==> src/rtl/cfu_cmd_master_if.sv <==
// ---------------------------------------------------------------------------
// cfu_cmd_master_if
//
// Bundles the CFU command/response channel between an initiator and the
// accelerator's cmd/rsp port.
//
//   cmd_valid                 initiator -> responder  command valid
//   cmd_ready                 responder -> initiator  command accepted
//   cmd_payload_function_id   initiator -> responder  {op[6:0], 3'b000}
//   cmd_payload_inputs_0      initiator -> responder  operand 0
//   cmd_payload_inputs_1      initiator -> responder  operand 1
//   rsp_valid                 responder -> initiator  response valid
//   rsp_ready                 initiator -> responder  response accepted
//   rsp_payload_outputs_0     responder -> initiator  response data
//
// Modports: master (the command initiator), slave (the accelerator side).
// ---------------------------------------------------------------------------
interface cfu_cmd_master_if;
   logic        cmd_valid;
   logic        cmd_ready;
   logic [9:0]  cmd_payload_function_id;
   logic [31:0] cmd_payload_inputs_0;
   logic [31:0] cmd_payload_inputs_1;
   logic        rsp_valid;
   logic        rsp_ready;
   logic [31:0] rsp_payload_outputs_0;

   modport master (
      output cmd_valid,
      output cmd_payload_function_id,
      output cmd_payload_inputs_0,
      output cmd_payload_inputs_1,
      output rsp_ready,
      input  cmd_ready,
      input  rsp_valid,
      input  rsp_payload_outputs_0
   );

   modport slave (
      input  cmd_valid,
      input  cmd_payload_function_id,
      input  cmd_payload_inputs_0,
      input  cmd_payload_inputs_1,
      input  rsp_ready,
      output cmd_ready,
      output rsp_valid,
      output rsp_payload_outputs_0
   );
endinterface

==> src/rtl/cfu_cmd_master.sv <==
// ---------------------------------------------------------------------------
// cfu_cmd_master
//
// Hardware initiator for the CFU cmd/rsp custom-instruction port. It runs
// bulk tile transfers so the CPU does not have to issue them one by one.
//   Load job     : one func-0 write per byte taken from the s_* stream.
//   Readback job : one func-4 read per element, results streamed on m_*.
// Only one command is ever outstanding on the cmd/rsp channel.
//
// Ports:
//   clk, reset               clock, synchronous active-high reset
//   job_valid/job_ready      job request handshake (ready only when idle)
//   job_op                   0 = load, 1 = readback
//   job_base, job_count      starting row index, number of elements
//   busy, done               activity flag, one-cycle completion pulse
//   s_valid/s_ready/s_data   load byte stream
//   m_valid/m_ready/m_data   readback result stream
//   bus                      cmd/rsp channel (cfu_cmd_master_if.master)
// ---------------------------------------------------------------------------
module cfu_cmd_master #(
   parameter int TILE_SIZE  = 32,
   parameter int COUNT_BITS = 16,
   parameter int INDEX_BITS = 14
) (
   input  logic                  clk,
   input  logic                  reset,
   input  logic                  job_valid,
   output logic                  job_ready,
   input  logic                  job_op,
   input  logic [INDEX_BITS-1:0] job_base,
   input  logic [COUNT_BITS-1:0] job_count,
   output logic                  busy,
   output logic                  done,
   input  logic                  s_valid,
   output logic                  s_ready,
   input  logic [7:0]            s_data,
   output logic                  m_valid,
   input  logic                  m_ready,
   output logic [31:0]           m_data,
   cfu_cmd_master_if.master      bus
);

   localparam int BANK_BITS = (TILE_SIZE > 1) ? $clog2(TILE_SIZE) : 1;
   localparam logic [9:0] FUNC_WRITE = {7'd0, 3'b000};
   localparam logic [9:0] FUNC_READ  = {7'd4, 3'b000};

   typedef enum logic [2:0] {IDLE, FETCH, ISSUE, WAIT_RSP, DRAIN, DONE} state_t;

   state_t                state;
   state_t                state_next;
   logic                  op;
   logic [COUNT_BITS-1:0] count;
   logic [COUNT_BITS-1:0] elem;
   logic [COUNT_BITS-1:0] elem_inc;
   logic                  last;
   logic [BANK_BITS-1:0]  bank;
   logic [BANK_BITS-1:0]  bank_adv;
   logic [INDEX_BITS-1:0] row;
   logic [INDEX_BITS-1:0] row_adv;
   logic [9:0]            func_id;
   logic [31:0]           in0;
   logic [31:0]           in1;

   function automatic logic [31:0] row_word(input logic [INDEX_BITS-1:0] r);
      return {16'b0, 16'(r)};
   endfunction

   function automatic logic [31:0] bank_word(input logic [BANK_BITS-1:0] b);
      return {16'b0, 16'(b)};
   endfunction

   // Element bookkeeping: bank/row walk in step with the element counter,
   // so no divider is needed. Row wraps naturally at 2^INDEX_BITS.
   always_comb begin
      elem_inc = elem + COUNT_BITS'(1);
      last     = (elem_inc == count);
      bank_adv = bank + BANK_BITS'(1);
      row_adv  = row;
      if (bank == BANK_BITS'(TILE_SIZE - 1)) begin
         bank_adv = '0;
         row_adv  = row + INDEX_BITS'(1);
      end
   end

   // State register.
   always_ff @(posedge clk) begin
      if (reset) begin
         state <= IDLE;
      end else begin
         state <= state_next;
      end
   end

   // Next-state and handshake outputs. All strobes are decoded from the
   // state so that a reset immediately silences cmd_valid and done.
   always_comb begin
      state_next    = state;
      job_ready     = 1'b0;
      busy          = 1'b1;
      done          = 1'b0;
      s_ready       = 1'b0;
      bus.cmd_valid = 1'b0;
      bus.rsp_ready = 1'b0;
      case (state)
         IDLE: begin
            job_ready = 1'b1;
            busy      = 1'b0;
            if (job_valid) begin
               if (job_count == '0) begin
                  state_next = DONE;
               end else if (job_op) begin
                  state_next = ISSUE;
               end else begin
                  state_next = FETCH;
               end
            end
         end
         FETCH: begin
            s_ready = 1'b1;
            if (s_valid) begin
               state_next = ISSUE;
            end
         end
         ISSUE: begin
            bus.cmd_valid = 1'b1;
            if (bus.cmd_ready) begin
               state_next = WAIT_RSP;
            end
         end
         WAIT_RSP: begin
            // Kept high for the whole state: the response may be a single pulse.
            bus.rsp_ready = 1'b1;
            if (bus.rsp_valid) begin
               if (op) begin
                  state_next = DRAIN;
               end else if (last) begin
                  state_next = DONE;
               end else begin
                  state_next = FETCH;
               end
            end
         end
         DRAIN: begin
            if (m_ready) begin
               state_next = last ? DONE : ISSUE;
            end
         end
         DONE: begin
            done       = 1'b1;
            state_next = IDLE;
         end
         default: begin
            state_next = IDLE;
         end
      endcase
   end

   // Job context, counters and the registered command payload. The payload
   // is loaded on the transition into ISSUE so it stays frozen while the
   // responder holds off cmd_ready.
   always_ff @(posedge clk) begin
      if (reset) begin
         op      <= 1'b0;
         count   <= '0;
         elem    <= '0;
         bank    <= '0;
         row     <= '0;
         func_id <= '0;
         in0     <= '0;
         in1     <= '0;
         m_valid <= 1'b0;
         m_data  <= '0;
      end else begin
         case (state)
            IDLE: begin
               if (job_valid) begin
                  op    <= job_op;
                  count <= job_count;
                  elem  <= '0;
                  bank  <= '0;
                  row   <= job_base;
                  if (job_op) begin
                     func_id <= FUNC_READ;
                     in0     <= row_word(job_base);
                     in1     <= bank_word('0);
                  end
               end
            end
            FETCH: begin
               if (s_valid) begin
                  func_id <= FUNC_WRITE;
                  in0     <= {24'b0, s_data};
                  in1     <= {16'(bank), 16'(row)};
               end
            end
            WAIT_RSP: begin
               if (bus.rsp_valid) begin
                  if (op) begin
                     m_data  <= bus.rsp_payload_outputs_0;
                     m_valid <= 1'b1;
                  end else begin
                     elem <= elem_inc;
                     bank <= bank_adv;
                     row  <= row_adv;
                  end
               end
            end
            DRAIN: begin
               if (m_ready) begin
                  m_valid <= 1'b0;
                  elem    <= elem_inc;
                  bank    <= bank_adv;
                  row     <= row_adv;
                  in0     <= row_word(row_adv);
                  in1     <= bank_word(bank_adv);
               end
            end
            default: begin
            end
         endcase
      end
   end

   assign bus.cmd_payload_function_id = func_id;
   assign bus.cmd_payload_inputs_0    = in0;
   assign bus.cmd_payload_inputs_1    = in1;

endmodule
==> src/flat_wrapper.sv <==
// flat-port wrapper written by rule: the top's interface ports become plain ports
module cfu_cmd_master_flat 
#(
   parameter int TILE_SIZE  = 32,
   parameter int COUNT_BITS = 16,
   parameter int INDEX_BITS = 14
)
  (clk, reset, job_valid, job_ready, job_op, job_base, job_count, busy, done, s_valid, s_ready, s_data, m_valid, m_ready, m_data, bus_cmd_valid, bus_cmd_payload_function_id, bus_cmd_payload_inputs_0, bus_cmd_payload_inputs_1, bus_rsp_ready, bus_cmd_ready, bus_rsp_valid, bus_rsp_payload_outputs_0);
  cfu_cmd_master_if bus_i ();
  input  logic clk;
  input  logic reset;
  input  logic job_valid;
  output logic job_ready;
  input  logic job_op;
  input  logic [INDEX_BITS-1:0] job_base;
  input  logic [COUNT_BITS-1:0] job_count;
  output logic busy;
  output logic done;
  input  logic s_valid;
  output logic s_ready;
  input  logic [7:0] s_data;
  output logic m_valid;
  input  logic m_ready;
  output logic [31:0] m_data;
  output wire logic [$bits(bus_i.cmd_valid)-1:0] bus_cmd_valid;
  output wire logic [$bits(bus_i.cmd_payload_function_id)-1:0] bus_cmd_payload_function_id;
  output wire logic [$bits(bus_i.cmd_payload_inputs_0)-1:0] bus_cmd_payload_inputs_0;
  output wire logic [$bits(bus_i.cmd_payload_inputs_1)-1:0] bus_cmd_payload_inputs_1;
  output wire logic [$bits(bus_i.rsp_ready)-1:0] bus_rsp_ready;
  input wire logic [$bits(bus_i.cmd_ready)-1:0] bus_cmd_ready;
  input wire logic [$bits(bus_i.rsp_valid)-1:0] bus_rsp_valid;
  input wire logic [$bits(bus_i.rsp_payload_outputs_0)-1:0] bus_rsp_payload_outputs_0;
  assign bus_cmd_valid = bus_i.cmd_valid;
  assign bus_cmd_payload_function_id = bus_i.cmd_payload_function_id;
  assign bus_cmd_payload_inputs_0 = bus_i.cmd_payload_inputs_0;
  assign bus_cmd_payload_inputs_1 = bus_i.cmd_payload_inputs_1;
  assign bus_rsp_ready = bus_i.rsp_ready;
  assign bus_i.cmd_ready = bus_cmd_ready;
  assign bus_i.rsp_valid = bus_rsp_valid;
  assign bus_i.rsp_payload_outputs_0 = bus_rsp_payload_outputs_0;
  cfu_cmd_master #(.TILE_SIZE(TILE_SIZE), .COUNT_BITS(COUNT_BITS), .INDEX_BITS(INDEX_BITS)) u_core (.clk(clk), .reset(reset), .job_valid(job_valid), .job_ready(job_ready), .job_op(job_op), .job_base(job_base), .job_count(job_count), .busy(busy), .done(done), .s_valid(s_valid), .s_ready(s_ready), .s_data(s_data), .m_valid(m_valid), .m_ready(m_ready), .m_data(m_data), .bus(bus_i));
endmodule
==> config.mk <==
export PLATFORM = ihp-sg13g2
export DESIGN_NAME = cfu_cmd_master_flat
export DESIGN_NICKNAME = d
export VERILOG_FILES = /design/src/rtl/cfu_cmd_master_if.sv /design/src/rtl/cfu_cmd_master.sv /design/src/flat_wrapper.sv
export SDC_FILE = /design/constraint.sdc
export NUM_CORES = 1
export LEC_CHECK = 0
export BUFFER_PORTS_ARGS = -buffer_cell sg13g2_buf_4
export CORE_ASPECT_RATIO = 1.5
export CORE_MARGIN = 20
export CORE_UTILIZATION = 50
export CTS_CLUSTER_SIZE = 5
export DETAILED_ROUTE_END_ITERATION = 10
export PLACE_DENSITY_LB_ADDON = 0.05
export SLEW_MARGIN = 20
export SYNTH_ARGS = -nofsm -noshare
export SYNTH_HDL_FRONTEND = slang
export SYNTH_SLANG_ARGS = --single-unit
==> constraint.sdc <==
create_clock -name clk -period 1.2 [get_ports clk]
set_input_delay 0.06 -clock clk [delete_from_list [all_inputs] [get_ports clk]]
set_output_delay 0.06 -clock clk [all_outputs]
set_load 0.02 [all_outputs]
==> ihp-sg13g2_excerpts/config.mk <==
# Some lines of ihp-sg13g2/config.mk
# A value set with ?= is a default, which the design's own settings replace.
export DONT_USE_CELLS += \
sg13g2_lgcp_1 \
sg13g2_sighold \
sg13g2_slgcp_1 \
sg13g2_dfrbp_2
export MIN_ROUTING_LAYER    ?= Metal2
export MAX_ROUTING_LAYER    ?= Metal5
==> ihp-sg13g2_excerpts/tech.lef <==
# Some lines of ihp-sg13g2/lef/sg13g2_tech.lef
LAYER Metal1
  TYPE ROUTING ;
  DIRECTION HORIZONTAL ;
  PITCH 0.42 ;
  WIDTH 0.16 ;
END Metal1
LAYER Metal2
  TYPE ROUTING ;
  DIRECTION VERTICAL ;
  PITCH 0.48 ;
  WIDTH 0.20 ;
END Metal2
LAYER Metal3
  TYPE ROUTING ;
  DIRECTION HORIZONTAL ;
  PITCH 0.42 ;
  WIDTH 0.20 ;
END Metal3
LAYER Metal4
  TYPE ROUTING ;
  DIRECTION VERTICAL ;
  PITCH 0.48 ;
  WIDTH 0.20 ;
END Metal4
LAYER Metal5
  TYPE ROUTING ;
  DIRECTION HORIZONTAL ;
  PITCH 0.42 ;
  WIDTH 0.20 ;
END Metal5
# Some lines of ihp-sg13g2/lef/sg13g2_stdcell.lef
SITE CoreSite
  CLASS CORE ;
  SIZE 0.48 BY 3.78 ;
END CoreSite
==> ihp-sg13g2_excerpts/setRC.tcl <==
# Some lines of ihp-sg13g2/setRC.tcl
# Resistance in kohm and capacitance in pF, per um of wire. Final timing uses extracted values instead.
set_layer_rc -layer Metal2 -resistance 2.53519E-03 -capacitance 1.69121E-04
set_layer_rc -layer Metal3 -resistance 1.54329E-03 -capacitance 1.82832E-04
set_layer_rc -layer Metal4 -resistance 6.31424E-04 -capacitance 1.66454E-04
set_layer_rc -layer Metal5 -resistance 6.84051E-04 -capacitance 8.57431E-05
set_wire_rc -signal -resistance 2.07259E-03 -capacitance 1.73072E-04
set_wire_rc -clock -resistance 2.48603E-03 -capacitance 1.44812E-04
==> ihp-sg13g2_excerpts/cells.lib <==
/* Parts of the Liberty data used for synthesis and timing (excerpt, values as in the source).
   Cells: for some kinds of gate, the type with the most instances after synthesis (run 1). It also
   covers part of the worst setup path after layout (run 1). Delay tables are given for some arcs of
   that path, cut to the rows and columns near its slews and loads. Where several tables fit an
   arc's edges, the slowest sets its delay; tables that set no delay on this path are left out.
   Other cells, attributes and tables are omitted. */
/* ihp-sg13g2/lib/sg13g2_stdcell_typ_1p20V_25C.lib */
library (sg13g2_stdcell_typ_1p20V_25C) {
  delay_model : table_lookup;
  capacitive_load_unit (1,pf);
  leakage_power_unit : "1pW";
  time_unit : "1ns";
  voltage_unit : "1V";
  input_threshold_pct_fall : 50;
  input_threshold_pct_rise : 50;
  nom_temperature : 25;
  nom_voltage : 1.2;
  output_threshold_pct_fall : 50;
  output_threshold_pct_rise : 50;
  slew_lower_threshold_pct_fall : 20;
  slew_lower_threshold_pct_rise : 20;
  slew_upper_threshold_pct_fall : 80;
  slew_upper_threshold_pct_rise : 80;
  operating_conditions (sg13g2_stdcell_typ_1p20V_25C) {
    process : 1;
    temperature : 25;
    voltage : 1.2;
  }
  lu_table_template (TIMING_DELAY_7x7ds1) {
    variable_1 : input_net_transition;
    variable_2 : total_output_net_capacitance;
  }
  cell (sg13g2_a21oi_1) {
    area : 9.072;
    cell_leakage_power : 114.477;
    pin (Y) {
      direction : "output";
      function : "!((A1*A2)+B1)";
    }
    pin (A1) {
      direction : "input";
      capacitance : 0.00301392;
    }
    pin (A2) {
      direction : "input";
      capacitance : 0.00304949;
    }
    pin (B1) {
      direction : "input";
      capacitance : 0.00287829;
    }
  }
  cell (sg13g2_a221oi_1) {
    area : 14.5152;
    pin (Y) {
      direction : "output";
      function : "!((A1*A2)+(B1*B2)+C1)";
      timing () {
        related_pin : "B1";
        timing_sense : negative_unate;
        timing_type : combinational;
        when : "(A1 * !A2 * B2 * !C1)";
        cell_rise (TIMING_DELAY_7x7ds1) {
          index_1 ("0.0186, 0.0966");
          index_2 ("0.001, 0.0234");
          values ( \
            "0.0954356, 0.296232", \
            "0.122105, 0.32595" \
          );
        }
      }
    }
    pin (A1) {
      direction : "input";
      capacitance : 0.00296655;
    }
    pin (A2) {
      direction : "input";
      capacitance : 0.00300247;
    }
    pin (B1) {
      direction : "input";
      capacitance : 0.00292453;
    }
    pin (B2) {
      direction : "input";
      capacitance : 0.00302059;
    }
    pin (C1) {
      direction : "input";
      capacitance : 0.0028559;
    }
  }
  cell (sg13g2_and3_1) {
    area : 12.7008;
    pin (X) {
      direction : "output";
      function : "(A*B*C)";
      timing () {
        related_pin : "A";
        timing_sense : positive_unate;
        timing_type : combinational;
        cell_fall (TIMING_DELAY_7x7ds1) {
          index_1 ("0.0186, 0.0966, 0.174");
          index_2 ("0.001, 0.0234");
          values ( \
            "0.0603311, 0.11736", \
            "0.0950463, 0.153547", \
            "0.117302, 0.177467" \
          );
        }
      }
    }
    pin (A) {
      direction : "input";
      capacitance : 0.00253572;
    }
    pin (B) {
      direction : "input";
      capacitance : 0.00251441;
    }
    pin (C) {
      direction : "input";
      capacitance : 0.00252248;
    }
  }
  cell (sg13g2_buf_1) {
    area : 7.2576;
    cell_leakage_power : 110.317;
    pin (X) {
      direction : "output";
      function : "A";
    }
    pin (A) {
      direction : "input";
      capacitance : 0.00226339;
    }
  }
  cell (sg13g2_buf_4) {
    area : 14.5152;
    pin (X) {
      direction : "output";
      function : "A";
      timing () {
        related_pin : "A";
        timing_sense : positive_unate;
        timing_type : combinational;
        cell_fall (TIMING_DELAY_7x7ds1) {
          index_1 ("0.0966, 0.174, 0.3294");
          index_2 ("0.001, 0.0936");
          values ( \
            "0.0998451, 0.165055", \
            "0.124525, 0.191821", \
            "0.159644, 0.231784" \
          );
        }
      }
    }
    pin (A) {
      direction : "input";
      capacitance : 0.00370215;
    }
  }
  cell (sg13g2_dfrbpq_1) {
    area : 48.9888;
    cell_leakage_power : 510.516;
    pin (Q) {
      direction : "output";
      function : "IQ";
    }
    pin (CLK) {
      direction : "input";
      capacitance : 0.00276968;
    }
    pin (D) {
      direction : "input";
      capacitance : 0.00141962;
    }
    pin (RESET_B) {
      direction : "input";
      capacitance : 0.00508666;
    }
    ff (IQ,IQN) {
      clear : "RESET_B'";
      clocked_on : "CLK";
      next_state : "D";
    }
  }
  cell (sg13g2_dfrbpq_2) {
    area : 50.8032;
    pin (Q) {
      direction : "output";
      function : "IQ";
      timing () {
        related_pin : "CLK";
        timing_sense : non_unate;
        timing_type : rising_edge;
        cell_rise (TIMING_DELAY_7x7ds1) {
          index_1 ("0.0186, 0.0966, 0.174");
          index_2 ("0.001, 0.0468");
          values ( \
            "0.167479, 0.239245", \
            "0.205028, 0.276785", \
            "0.230715, 0.302456" \
          );
        }
      }
    }
    pin (CLK) {
      direction : "input";
      capacitance : 0.00277906;
    }
    pin (D) {
      direction : "input";
      capacitance : 0.00142328;
    }
    pin (RESET_B) {
      direction : "input";
      capacitance : 0.00513072;
    }
    ff (IQ,IQN) {
      clear : "RESET_B'";
      clocked_on : "CLK";
      next_state : "D";
    }
  }
  cell (sg13g2_nand2_1) {
    area : 7.2576;
    cell_leakage_power : 81.2456;
    pin (Y) {
      direction : "output";
      function : "!(A*B)";
    }
    pin (A) {
      direction : "input";
      capacitance : 0.00288593;
    }
    pin (B) {
      direction : "input";
      capacitance : 0.00297812;
    }
  }
  cell (sg13g2_nand4_1) {
    area : 10.8864;
    pin (Y) {
      direction : "output";
      function : "!(A*B*C*D)";
      timing () {
        related_pin : "B";
        timing_sense : negative_unate;
        timing_type : combinational;
        cell_fall (TIMING_DELAY_7x7ds1) {
          index_1 ("0.0186, 0.0966");
          index_2 ("0.001, 0.0234");
          values ( \
            "0.0712232, 0.249198", \
            "0.0971045, 0.281225" \
          );
        }
      }
    }
    pin (A) {
      direction : "input";
      capacitance : 0.00287103;
    }
    pin (B) {
      direction : "input";
      capacitance : 0.00301034;
    }
    pin (C) {
      direction : "input";
      capacitance : 0.00302907;
    }
    pin (D) {
      direction : "input";
      capacitance : 0.00299934;
    }
  }
  cell (sg13g2_or4_2) {
    area : 16.3296;
    pin (X) {
      direction : "output";
      function : "(A+B+C+D)";
      timing () {
        related_pin : "D";
        timing_sense : positive_unate;
        timing_type : combinational;
        cell_rise (TIMING_DELAY_7x7ds1) {
          index_1 ("0.174, 0.3294, 0.6408");
          index_2 ("0.001, 0.0468");
          values ( \
            "0.136256, 0.212205", \
            "0.176399, 0.257764", \
            "0.2321, 0.323211" \
          );
        }
      }
    }
    pin (A) {
      direction : "input";
      capacitance : 0.00256792;
    }
    pin (B) {
      direction : "input";
      capacitance : 0.00249513;
    }
    pin (C) {
      direction : "input";
      capacitance : 0.0024635;
    }
    pin (D) {
      direction : "input";
      capacitance : 0.00237806;
    }
  }
}
; After elaboration in Yosys (flattened, before gate mapping)
; Cells that the tools add are included.
[word_totals]
elab_cells = 94
ff_bits = 162
out_inout_bits = 113
[op_classes]
n_reduce_logical = 13
n_eq_ne = 15
n_mux = 52
add_sub_neg = 3
[ops]
columns = cell, n
row1 = 2-to-1 mux 32 bit, 8
row2 = one-hot mux 32 bit (3 select lines), 2
row3 = 2-to-1 mux 14 bit, 5
row4 = 2-to-1 mux 16 bit, 4
row5 = one-hot mux 16 bit (3 select lines), 1
row6 = one-hot mux 14 bit (3 select lines), 1
row7 = 2-to-1 mux 10 bit, 3
row8 = 2-to-1 mux 3 bit, 9
row9 = 2-to-1 mux 5 bit, 5
row10 = one-hot mux 10 bit (2 select lines), 1
row11 = "adder 16 x 1 -> 16 bit, second input constant", 1
row12 = == test 16 bit, 1
row13 = zero test 16 bit, 1
row14 = one-hot mux 3 bit (5 select lines), 1
row15 = one-hot mux 5 bit (3 select lines), 1
row16 = AND reduction 5 bit, 3
row17 = "adder 14 x 1 -> 14 bit, second input constant", 1
row18 = "!= test 2 bit, second input constant", 7
row19 = 2-to-1 mux 1 bit, 9
row20 = AND reduction 4 bit, 2
row21 = "== test 3 x 2 -> 1 bit, second input constant", 2
row22 = "== test 3 bit, second input constant", 2
row23 = nonzero test 3 bit, 2
row24 = "adder 5 x 1 -> 5 bit, second input constant", 1
row25 = other kinds (9), 10

; Depth between registers and ports, before layout
; Gate-level depths: netlist (run 1).
[logic_depth]
word_depth = 6
depth_mapped = 10

; Worst setup path before layout (run 1)
; No wires, ideal clock.
[synth_path]
kind = reg2reg
from = reg u_core.elem[1]
to = reg u_core.state[0]
path_stages_with_launch = 9
required_ns = 1.071
arrival_time_ns = 1.187
path_slack_ns = -0.117
setup_ns = 0.129
n_path_buf = 2
path_cell_list = dfrbpq_1 -> buf_16 -> and4_1 -> buf_4 -> nand4_1 -> mux2_1 -> nor4_2 -> nand2_1 -> o21ai_1
[synth_between]
elab_chain_len = 5
[synth_lines]
columns = item, line_no
row1 = start: declaration, cfu_cmd_master.sv:53  ; logic [COUNT_BITS-1:0] elem;
row2 = start signal: assignment, cfu_cmd_master.sv:202  ; elem <= elem_inc;
row3 = start signal: assignment, cfu_cmd_master.sv:211  ; elem <= elem_inc;
row4 = adder 16 x 1 -> 16 bit, cfu_cmd_master.sv:75  ; elem_inc = elem + COUNT_BITS'(1);
row5 = == test 16 bit, cfu_cmd_master.sv:76  ; last = (elem_inc == count);
row6 = 2-to-1 mux 3 bit, cfu_cmd_master.sv:145  ; state_next = last ? DONE : ISSUE;
row7 = 2-to-1 mux 3 bit, cfu_cmd_master.sv:144  ; if (m_ready) begin
row8 = one-hot mux 3 bit (5 select lines), cfu_cmd_master.sv:104  ; case (state)
row9 = end signal: assignment, cfu_cmd_master.sv:90  ; state <= state_next;
row10 = end: declaration, cfu_cmd_master.sv:49  ; state_t state;
; No other way between the ends. The select of a mux whose other input is x is not followed.
; A chain may end at the register's enable or synchronous reset.

; Worst setup path after layout (run 1)
[layout_path]
from = reg u_core.elem[3]
to = reg u_core.state[1]
; The elaborated chain is that of the path after synthesis.

; The excerpt's cells in the synthesized netlist (run 1)
[synth_cells_by_type]
columns = cell_type, n, total_area_um2
row1 = nand2_1, 132, 958.0
row2 = dfrbpq_1, 122, 5976.6
row3 = a21oi_1, 105, 952.6
row4 = buf_1, 80, 580.6
row5 = nand4_1, 20, 217.7
row6 = a221oi_1, 17, 246.8
row7 = and3_1, 7, 88.9
row8 = buf_4, 4, 58.1
row9 = or4_2, 1, 16.3
row10 = types not in the excerpt (26), 392, 4150.3
row11 = all cells, 880, 13245.9

; Cell delays on the worst setup path of the routed design (run 1)
; Extracted parasitics: loads include the wires, and delays are computed at the effective capacitance, not at the whole load.
[layout_path_start]
kind = reg2reg
launch_clk_at_ns = 0.3627
[layout_path_arcs]
columns = cell_type, arc, edge_in_out, input_wire_delay_ns, input_transition_ns, fanout, load_pF, arc_delay_ns
row1 = dfrbpq_2, CLK->Q, rise->rise, 0.0000, 0.0234, 3, 0.0146, 0.1911
row2 = nand4_1, C->Y, rise->fall, 0.0001, 0.0429, 2, 0.0075, 0.1389
row3 = buf_4, A->X, fall->fall, 0.0001, 0.1164, 4, 0.0159, 0.1167
row4 = nor3_2, C->Y, fall->rise, 0.0001, 0.0300, 5, 0.0234, 0.1513
row5 = or4_2, D->X, rise->rise, 0.0004, 0.1792, 1, 0.0044, 0.1432
row6 = nand4_1, B->Y, rise->fall, 0.0000, 0.0306, 3, 0.0124, 0.1662
row7 = buf_1, A->X, fall->fall, 0.0001, 0.1661, 1, 0.0090, 0.1240
row8 = and3_1, A->X, fall->fall, 0.0002, 0.0407, 1, 0.0077, 0.0874
row9 = a221oi_1, B1->Y, fall->rise, 0.0001, 0.0361, 1, 0.0022, 0.1118
[layout_path_end]
arrival_time_ns = 1.5944
required_ns = 1.4255
path_slack_ns = -0.1689

==> results.py, run 1 <==
metrics = {
    "cells_and_area": {
        "antennaDiodeCount": 0,
        "design_area_sq_mm": 0.0222,
        "layout_common_cells": "181 x buf_1, 160 x buf_4, 122 x tiehi, 106 x dfrbpq_1, 84 x buf_8",
        "syn2layout_area_growth_pct": 67.3,
        "drive_above_1_share_pct": 34.8,
        "final_common_cell": "buf_1",
        "nFillCells": 878,
        "finalNonFillerCells": 1476,
        "final_nets": 1548,
    },
    "detailed_routing": {
        "wl_metal2_um": 21300,
        "drt-total-wl_um": 39300,
        "drtIter0Drc": 524,
        "antenna_left": 0,
        "avgViaCountPerCell": 5.65,
        "via_count": 8338,
        "drt_pass1_iterations": 5,
        "highest_layer": "Metal5",
        "metal4_length_um": 2890,
        "drc": 0,
        "post_drt_wl_per_cell_um": 26.6,
        "wl_metal3_um": 15100,
    },
    "pwr": {
        "clkPwrFrac_pct": 29.9,
        "comb_power_share_pct": 34.9,
        "seqPwrFrac_pct": 35.1,
        "p_int_uw": 13700,
        "vdd.ir_drop.worst_v": 0.0357,
        "leakagePower_uw": 0.483,
        "swShare_pct": 26.8,
        "switchingPower_uw": 5040,
        "power_density_mw_per_mm2": 847,
    },
    "floorplan": {
        "die_w_um": 173,
        "io_pins": 191,
        "start_util_pct": 50.9,
        "core_area_sq_mm": 0.0260,
        "rows": 52,
        "dieArea_sq_mm": 0.0414,
        "die_y_um": 239,
        "taps": 0,
    },
    "placed_design": {
        "portBuffers": 150,
        "hpwl_um": 25400,
        "place_inst": 1283,
        "gp_congestion": 0.599,
        "place_area_sq_mm": 0.0173,
    },
    "sta": {
        "period_share_pct": 114,
        "setup_viol": 84,
        "fin_crit_ns": 1.37,
        "worstMarginPinSlew_ns": 0.267,
        "slew_headroom_pct": 89.3,
        "report.final.slew_viol_count": 0,
        "layout_setup_ws_ns": -0.169,
        "fin_worst_skew_ns": 0.00325,
        "drv_fanout": 1,
        "max_freq_mhz": 731,
        "rsz0062_at_grt": "yes",
        "tns_ns": -4.35,
        "finalHoldViolations": 0,
    },
    "grt": {
        "antenna_found_initial": 0,
        "track_usage_pct": 11.3,
        "grt_pass1_vias": 7866,
        "grt-ovfl-total": 0,
        "grt_max_degree": 17,
        "grt_pass1_wl_um": 53900,
    },
    "cts": {
        "clock_path_buffers": 3,
        "worstSkewPairLatency_ns": 0.37,
        "cts_tree": "done",
        "path_clk_slew_ns": 0.02,
        "h-tree-depth": 5,
        "numCtsBuffers": 49,
        "cts-root-buf": "buf_8",
        "cts.sinks": 122,
    },
    "critical_path": {
        "crit_path_cell_trace": "nand4_1, buf_4, nor3_2, or4_2, nand4_1, buf_1, and3_1, a221oi_1",
        "end_kind": "flip-flop",
        "critPathLaunchType": "flip-flop",
        "worst_path_most_repeated_cell": "nand4_1",
        "crit_family": "simple AND/OR/NAND/NOR gates",
        "path_class": "flip-flop to flip-flop",
        "critPathArrivalTime_ns": 1.59,
        "crit_path_top_delay_cell": "dfrbpq_2",
        "crit_buf_inv": 2,
        "critical_path_peak_fanout": 5,
        "critPathMaxStageDelay_ns": 0.19,
        "crit_required_ns": 1.43,
    },
    "run": {
        "max-cap-violations": 0,
    },
    "yosys": {
        "avgSynthCellArea_sq_um": 15.1,
        "synth-seq-area-share_pct": 45.1,
        "yosysWarnings": 1,
        "synth_top_area_share_pct": 45.1,
        "synth_largest_area_cell": "dfrbpq_1",
        "synthCells": 880,
        "yosys_register_bits": 122,
        "syn_area_sq_mm": 0.0132,
        "synth.area.top_cells": "dfrbpq_1 45%, nand2_1 7.2%, a21oi_1 7.2%",
        "synth_cell_types": 35,
    },
    "outcome": {
        "status": "finished, violations left",
        "violations": "fanout limit, setup timing",
    },
    "hold_path": {
        "min_path_type": "input port to flip-flop",
    },
}
final timing paths:
path,from,to,slack (ns),cells past startpoint
max,u_core.elem[3]$_SDFFE_PP0P_,u_core.state[1]$_SDFFE_PP0P_,-0.17,8
min,job_base[11],u_core.bus.cmd_payload_inputs_0[11]$_SDFFE_PP0P_,0.03,4
max reg2reg,u_core.elem[3]$_SDFFE_PP0P_,u_core.state[1]$_SDFFE_PP0P_,-0.17,8
min reg2reg,u_core.bus.cmd_payload_inputs_1[10]$_SDFFE_PP0P_,u_core.bus.cmd_payload_inputs_1[10]$_SDFFE_PP0P_,0.29,2
what timing repair did:
action | CTS | global route
endpoints found under the setup margin | 108 | 120
pin swaps | 37 | 140
resized for setup | 76 | 239
setup buffers | 38 | 42
hold buffers | 66 | 0
hold endpoints to repair | 68 | 0
worst reg2reg max path: stages, from the launching register on:
cell      delay (ns)
dfrbpq_2        0.19
nand4_1         0.14
buf_4           0.12
nor3_2          0.15
or4_2           0.14
nand4_1         0.17
buf_1           0.12
and3_1          0.09
a221oi_1        0.11
routing by layer:
layer | GRT usage (%) | up-vias
Metal1 | - | 4112
Metal2 | 30.6 | 3843
Metal3 | 16.0 | 381
Metal4 | 0.611 | 2
Metal5 | 0 | -
layout make-up:
class	instances	area, sq um	area share, %
Sequential cell	122	6010	27.1
Tie cell	162	1180	5.30
Clock inverter	6	32.7	0.147
Inverter	16	98.0	0.442
Multi-Input combinational cell	607	6560	29.6
Timing Repair Buffer	512	6770	30.6
Clock buffer	51	1520	6.85
flip-flops by register name, summed over array words and instances, names as in the netlist:
name / flops
u_core.op: 1
u_core.state: 3
u_core.bus.cmd_payload_function_id: 1
u_core.bank: 5
u_core.m_data: 32
u_core.bus.cmd_payload_inputs_1: 19
u_core.row: 14
u_core.bus.cmd_payload_inputs_0: 14
u_core.count: 16
u_core.m_valid: 1
u_core.elem: 16
logic make-up (layout without fill, tap and decap cells):
family	after synthesis	after routing	share of synthesized area (%)
buf+inv	149	585	11.1
compound gates	217	217	16.3
simple gates	349	349	22.7
other cells	2	162	0.110
mux	5	5	0.685
xor+xnor	36	36	3.94
flops	122	122	45.1
cell usage after synthesis, drive strengths merged:
library cell and instances:
buf 133, nand2 132, dfrbpq 122, a21oi 105
nor2 67, o21ai 54, nand3 33, a22oi 28
xnor2 26, nand4 20, nor3 19, a221oi 17
inv 16, nand2b 15, nor2b 15, a21o 13
and2 12, nor4 12, xor2 10, and3 7
and4 7, mux2 5, nand3b 4, or2 3
or3 2, or4 1, tiehi 1, tielo 1
per-stage QoR:
step	total power (uW)	setup slack [ns]	hold WS [ns]	util, %
finish	18800	-0.169	0.0294	85.1
global route	19500	-0.249	0.0138	85.1
CTS	17600	-0.123	0.00334	78.9
detailed placement	11300	-0.139	0.231	66.4
global placement	11300	-0.143	0.229	66.4
floorplan	9310	-0.0441	0.166	-
power groups by stage:
stage	logic (uW)	clock network [uW]	registers, uW
2_1_floorplan	2660	0	6650
3_3_place_gp	4670	0	6610
3_5_place_dp	4710	0	6610
4_1_cts	5410	5620	6590
5_1_grt	6980	5860	6640
6_report	6560	5620	6600
(Power assumes the default switching activity.)
==> run 2, diff against run 1 <==
Settings changed: CORE_MARGIN 20 to 22, CORE_UTILIZATION 50 to 35, SETUP_SLACK_MARGIN set to 0.2.
==> results.py, run 2 (synthesized netlist as in run 1, its figures left out) <==
metrics = {
    "cells_and_area": {
        "syn2layout_area_growth_pct": 75.3,
        "max_flop_register": "u_core.m_data",
        "design_area_sq_mm": 0.0232,
        "final_nets": 1585,
        "final_util_pct": 62.6,
        "final_common_cell": "buf_1",
        "drive_above_1_share_pct": 37.5,
        "layout_common_cells": "176 x buf_1, 161 x buf_4, 122 x tiehi, 112 x dfrbpq_1, 95 x buf_8",
        "antennaDiodeCount": 0,
        "largest_register_ffs": 32,
    },
    "sta": {
        "drv_fanout": 1,
        "worstMarginPinSlew_ns": 0.260,
        "slew_headroom_pct": 89.6,
        "report.final.slew_viol_count": 0,
        "setup_viol": 78,
        "period_share_pct": 115,
        "tns_ns": -4.27,
        "finalHoldViolations": 0,
        "fin_worst_skew_ns": 0.00429,
        "max_freq_mhz": 725,
        "rsz0062_at_grt": "yes",
        "fin_crit_ns": 1.38,
        "layout_setup_ws_ns": -0.179,
    },
    "cts": {
        "path_clk_slew_ns": 0.02,
        "worstSkewPairLatency_ns": 0.37,
        "clock_path_buffers": 3,
        "cts_tree": "done",
        "h-tree-depth": 5,
        "cts.sinks": 122,
        "cts-root-buf": "buf_8",
        "numCtsBuffers": 49,
    },
    "hold_path": {
        "min_path_type": "input port to flip-flop",
        "min_to": "u_core.bus.cmd_payload_function_id[5]$_SDFFE_PP0P_",
        "hold_depth": 5,
        "min_from": "job_valid",
    },
    "grt": {
        "grt_pass1_vias": 8148,
        "grt-ovfl-total": 0,
        "track_usage_pct": 8.76,
        "antenna_found_initial": 0,
        "grt_max_degree": 17,
        "grt_pass1_wl_um": 57000,
    },
    "pwr": {
        "clkPwrFrac_pct": 27.8,
        "comb_power_share_pct": 39.2,
        "vdd.ir_drop.worst_v": 0.0167,
        "seqPwrFrac_pct": 33.0,
        "swShare_pct": 26.2,
        "p_int_uw": 14800,
        "switchingPower_uw": 5250,
        "power_density_mw_per_mm2": 863,
        "leakagePower_uw": 1.09,
    },
    "placed_design": {
        "hpwl_um": 28400,
        "place_area_sq_mm": 0.0177,
        "portBuffers": 150,
        "gp_congestion": 0.586,
    },
    "critical_path": {
        "critPathLaunchType": "flip-flop",
        "r2r-start": "u_core.bank[3]$_SDFFE_PP0P_",
        "crit_required_ns": 1.44,
        "critical_path_peak_fanout": 3,
        "path_class": "flip-flop to flip-flop",
        "end_kind": "flip-flop",
        "critPathArrivalTime_ns": 1.62,
        "crit-reg2reg-capture": "u_core.row[10]$_SDFFE_PP0P_",
        "rr_worst_depth": 10,
        "reg2reg_slack_ns": -0.18,
    },
    "floorplan": {
        "die_w_um": 203,
        "taps": 0,
        "rows": 62,
        "io_pins": 191,
        "die_y_um": 282,
        "dieArea_sq_mm": 0.0573,
        "core_area_sq_mm": 0.0371,
        "start_util_pct": 35.7,
    },
    "detailed_routing": {
        "via_count": 7854,
        "avgViaCountPerCell": 5.19,
        "drtIter0Drc": 381,
        "antenna_left": 0,
        "post_drt_wl_per_cell_um": 25.0,
        "drc": 0,
        "drt_pass1_iterations": 5,
        "drt-total-wl_um": 37900,
    },
    "outcome": {
        "status": "finished, violations left",
        "violations": "fanout limit, setup timing",
    },
    "run": {
        "max-cap-violations": 0,
    },
}
[run 2: cell count changes in the layout (fill, tap and decap cells not counted), sizes merged]
| cell | previous run | this run |
|---|---|---|
| buf | 497 | 530 |
| dlygate4sd3 | 66 | 69 |
[run 2: per-layer routing]
metal / vias to the layer above / track usage, % / share of wire (%) / routed length [um]
Metal1: 4193 / - / - / -
Metal2: 3486 / 23.1 / 55 / 20900
Metal3: 170 / 12.8 / 41 / 15500
Metal4: 5 / 0.299 / 3.8 / 1440
Metal5: - / 0 / 0.11 / 42
[run 2: layout make-up]
class / instances / area (sq um)
Tie cell: 162 / 1180
Clock buffer: 50 / 1510
Clock inverter: 6 / 32.7
Multi-Input combinational cell: 607 / 6670
Sequential cell: 122 / 5990
Timing Repair Buffer: 549 / 7740
Inverter: 16 / 103
Fill cell: 1906 / 13900
[run 2: power groups by stage]
| stage | logic, uW | registers (uW) | clock network [uW] |
|---|---|---|---|
| 6_report | 7860 | 6610 | 5570 |
| 5_1_grt | 8400 | 6660 | 5870 |
| 4_1_cts | 6970 | 6610 | 5650 |
| 3_5_place_dp | 5050 | 6630 | 0 |
| 3_3_place_gp | 5040 | 6630 | 0 |
| 2_1_floorplan | 3430 | 6660 | 0 |
[run 2: repair_timing]
action,CTS,global route
cloned,0,0
pin swaps,93,75
setup buffers,72,31
gates resized for setup,190,109
setup endpoints to repair,128,128
hold buffers,69,0
endpoints found under the hold margin,73,0
[run 2: per-stage QoR]
| step | power (uW) | cells | hold slack [ns] | worst slack, ns |
|---|---|---|---|---|
| after global routing | 20900 | 1512 | 0.0402 | -0.231 |
| final | 20000 | 1512 | 0.0591 | -0.179 |
| after floorplan | 10100 | 1040 | 0.163 | -0.0438 |
| after CTS | 19200 | 1481 | 0.0364 | -0.0838 |
| after global placement | 11700 | 1284 | 0.229 | -0.212 |
| after detailed placement | 11700 | 1284 | 0.233 | -0.171 |
[run 2: critical path, stage by stage (launching register included)]
cell and delay, ns:
dfrbpq_2 0.19, buf_1 0.07, buf_1 0.07, and4_2 0.20
buf_2 0.10, nand4_1 0.15, buf_2 0.14, nor4_2 0.09
a21o_1 0.10, a22oi_1 0.06, nor2_1 0.08
[run 2: how the worst max path moves through the flow]
stage	from	end
floorplan	u_core.elem[6]$_SDFFE_PP0P_	u_core.state[1]$_SDFFE_PP0P_
global placement	u_core.state[0]$_SDFFE_PP0P_	u_core.bus.cmd_payload_inputs_0[5]$_SDFFE_PP0P_
detailed placement	u_core.state[0]$_SDFFE_PP0P_	u_core.bus.cmd_payload_inputs_0[5]$_SDFFE_PP0P_
CTS	u_core.elem[3]$_SDFFE_PP0P_	u_core.state[1]$_SDFFE_PP0P_
global route	u_core.bank[3]$_SDFFE_PP0P_	u_core.row[10]$_SDFFE_PP0P_
finish	u_core.bank[3]$_SDFFE_PP0P_	u_core.row[10]$_SDFFE_PP0P_
==> run 3, diff against run 2 <==
Settings changed: CAP_MARGIN set to 0.
Clock period 1.2 ns to 1.7 ns, I/O delays scaled along.
==> results.py, run 3 (synthesized netlist as in run 1, its figures left out) <==
metrics = {
    "outcome": {
        "status": "finished, violations left",
        "violations": "fanout limit",
    },
    "sta": {
        "finalHoldViolations": 0,
        "setup_viol": 0,
        "rsz0062_at_grt": "yes",
        "report.final.slew_viol_count": 0,
        "tns_ns": 0,
        "layout_setup_ws_ns": 0.263,
        "drv_fanout": 1,
        "fin_crit_ns": 1.44,
        "period_share_pct": 84.5,
        "max_freq_mhz": 696,
        "worstMarginPinSlew_ns": 0.320,
        "slew_headroom_pct": 87.2,
        "fin_worst_skew_ns": 0.00745,
    },
    "critical_path": {
        "crit-reg2reg-capture": "u_core.bus.cmd_payload_inputs_0[9]$_SDFFE_PP0P_",
        "critical_path_peak_fanout": 6,
        "critPathArrivalTime_ns": 1.68,
        "endpoint": "u_core.bus.cmd_payload_inputs_0[9]$_SDFFE_PP0P_",
        "end_kind": "flip-flop",
        "crit_required_ns": 1.94,
        "crit_start": "u_core.row[1]$_SDFFE_PP0P_",
        "path_class": "flip-flop to flip-flop",
        "critPathLaunchType": "flip-flop",
        "r2r-start": "u_core.row[1]$_SDFFE_PP0P_",
        "rr_worst_depth": 7,
        "reg2reg_slack_ns": 0.26,
    },
    "grt": {
        "antenna_found_initial": 0,
        "grt_max_degree": 17,
        "grt-ovfl-total": 0,
        "track_usage_pct": 8.01,
        "grt_pass1_vias": 7464,
        "grt_pass1_wl_um": 52100,
    },
    "cells_and_area": {
        "layout_common_cells": "155 x buf_4, 131 x nand2_1, 122 x tiehi, 116 x dfrbpq_1, 105 x a21oi_1",
        "max_flop_register": "u_core.m_data",
        "largest_register_ffs": 32,
        "final_nets": 1381,
        "syn2layout_area_growth_pct": 43.1,
        "final_util_pct": 51.1,
        "final_common_cell": "buf_4",
        "nFillCells": 2178,
        "antennaDiodeCount": 0,
        "drive_above_1_share_pct": 20.0,
        "finalNonFillerCells": 1307,
    },
    "placed_design": {
        "hpwl_um": 26800,
        "gp_congestion": 0.569,
        "place_inst": 1166,
        "place_ws_ns": 0.158,
        "portBuffers": 150,
    },
    "pwr": {
        "p_int_uw": 8580,
        "leakagePower_uw": 1.26,
        "clkPwrFrac_pct": 33.5,
        "switchingPower_uw": 3080,
        "swShare_pct": 26.4,
        "seqPwrFrac_pct": 40.1,
        "vdd.ir_drop.worst_v": 0.00849,
        "power_density_mw_per_mm2": 615,
        "comb_power_share_pct": 26.4,
    },
    "floorplan": {
        "die_w_um": 203,
        "taps": 0,
        "dieArea_sq_mm": 0.0573,
        "start_util_pct": 35.7,
        "io_pins": 191,
        "rows": 62,
        "core_area_sq_mm": 0.0371,
        "die_y_um": 282,
    },
    "cts": {
        "numCtsBuffers": 49,
        "cts_tree": "done",
        "clock_path_buffers": 3,
        "worstSkewPairLatency_ns": 0.37,
        "cts-root-buf": "buf_8",
        "h-tree-depth": 5,
        "cts.sinks": 122,
        "path_clk_slew_ns": 0.03,
    },
    "detailed_routing": {
        "drt_pass1_iterations": 4,
        "drc": 0,
        "antenna_left": 0,
        "avgViaCountPerCell": 5.36,
        "post_drt_wl_per_cell_um": 26.0,
        "via_count": 7005,
        "drt-total-wl_um": 34000,
        "drtIter0Drc": 352,
    },
    "hold_path": {
        "min_from": "bus_rsp_valid",
        "min_path_type": "input port to flip-flop",
    },
    "run": {
        "max-cap-violations": 0,
    },
}
==> run 3: changes by cell type in the layout (fill, tap and decap cells not counted), moves of 22 or more <==
| cell | previous run | this run |
|---|---|---|
| buf_1 | 176 | 94 |
| nor2_1 | 42 | 64 |
| buf_2 | 60 | 27 |
| nand2_2 | 71 | 1 |
| buf_16 | 38 | 16 |
| a21oi_2 | 66 | 0 |
| a21oi_1 | 39 | 105 |
| buf_8 | 95 | 38 |
| nand2_1 | 61 | 131 |
| nor2_2 | 25 | 3 |
==> run 3: final cells by class <==
type / instances / area (sq um) / share of cell area, %
inverter: 16 / 88.9 / 0.469
sequential: 122 / 5990 / 31.6
tie: 162 / 1180 / 6.20
clock inverter: 6 / 32.7 / 0.172
clock buffer: 49 / 1500 / 7.93
multi-input combinational: 607 / 5830 / 30.7
timing repair buffer: 345 / 4340 / 22.9
==> run 3: what timing repair did <==
item                                    in CTS  in global routing
hold endpoints to repair                    63                  1
setup buffers                                2                 20
endpoints found under the setup margin      30                 96
pin swaps                                    1                 10
hold buffers                                63                  1
resized for setup                            2                 31
==> run 3: critical path, cell delays in order (launching register included) <==
cell	delay (ns)
dfrbpq_1	0.23
buf_1	0.12
and4_1	0.21
and4_2	0.25
nand4_1	0.15
xnor2_1	0.12
a22oi_1	0.14
a21oi_1	0.09
==> run 3: worst min-delay path by stage <==
stage	cells after the start	to
6_report	4	u_core.m_data[15]$_SDFFE_PP0P_
5_1_grt	4	u_core.row[11]$_SDFFE_PP0P_
4_1_cts	3	u_core.bus.cmd_payload_inputs_0[9]$_SDFFE_PP0P_
3_5_place_dp	3	u_core.m_data[19]$_SDFFE_PP0P_
3_3_place_gp	3	u_core.m_data[0]$_SDFFE_PP0P_
2_1_floorplan	2	u_core.count[0]$_SDFFE_PP0P_
==> run 3: power groups by stage <==
| stage | Sequential [uW] | Clock [uW] | Combinational [uW] |
|---|---|---|---|
| floorplan | 4690 | 0 | 1870 |
| global placement | 4710 | 0 | 2890 |
| detailed placement | 4710 | 0 | 2900 |
| CTS | 4680 | 3970 | 3010 |
| global route | 4720 | 4120 | 3410 |
| finish | 4680 | 3900 | 3080 |
==> run 3: metrics by stage <==
| stage | power, uW | hold slack (ns) | cell area [sq um] |
|---|---|---|---|
| after detailed placement | 7610 | 0.259 | 16100 |
| after global routing | 12300 | 0.0148 | 19000 |
| final | 11700 | 0.0275 | 19000 |
| after CTS | 11700 | 0.00230 | 18700 |
| after global placement | 7600 | 0.257 | 16100 |
| after floorplan | 6560 | 0.191 | 14400 |
==> run 3: layer usage <==
layer | global-route usage, % | routed length (um)
Metal2 | 20.4 | 18400
Metal3 | 12.5 | 15000
Metal4 | 0 | 609
Metal5 | 0 | 0
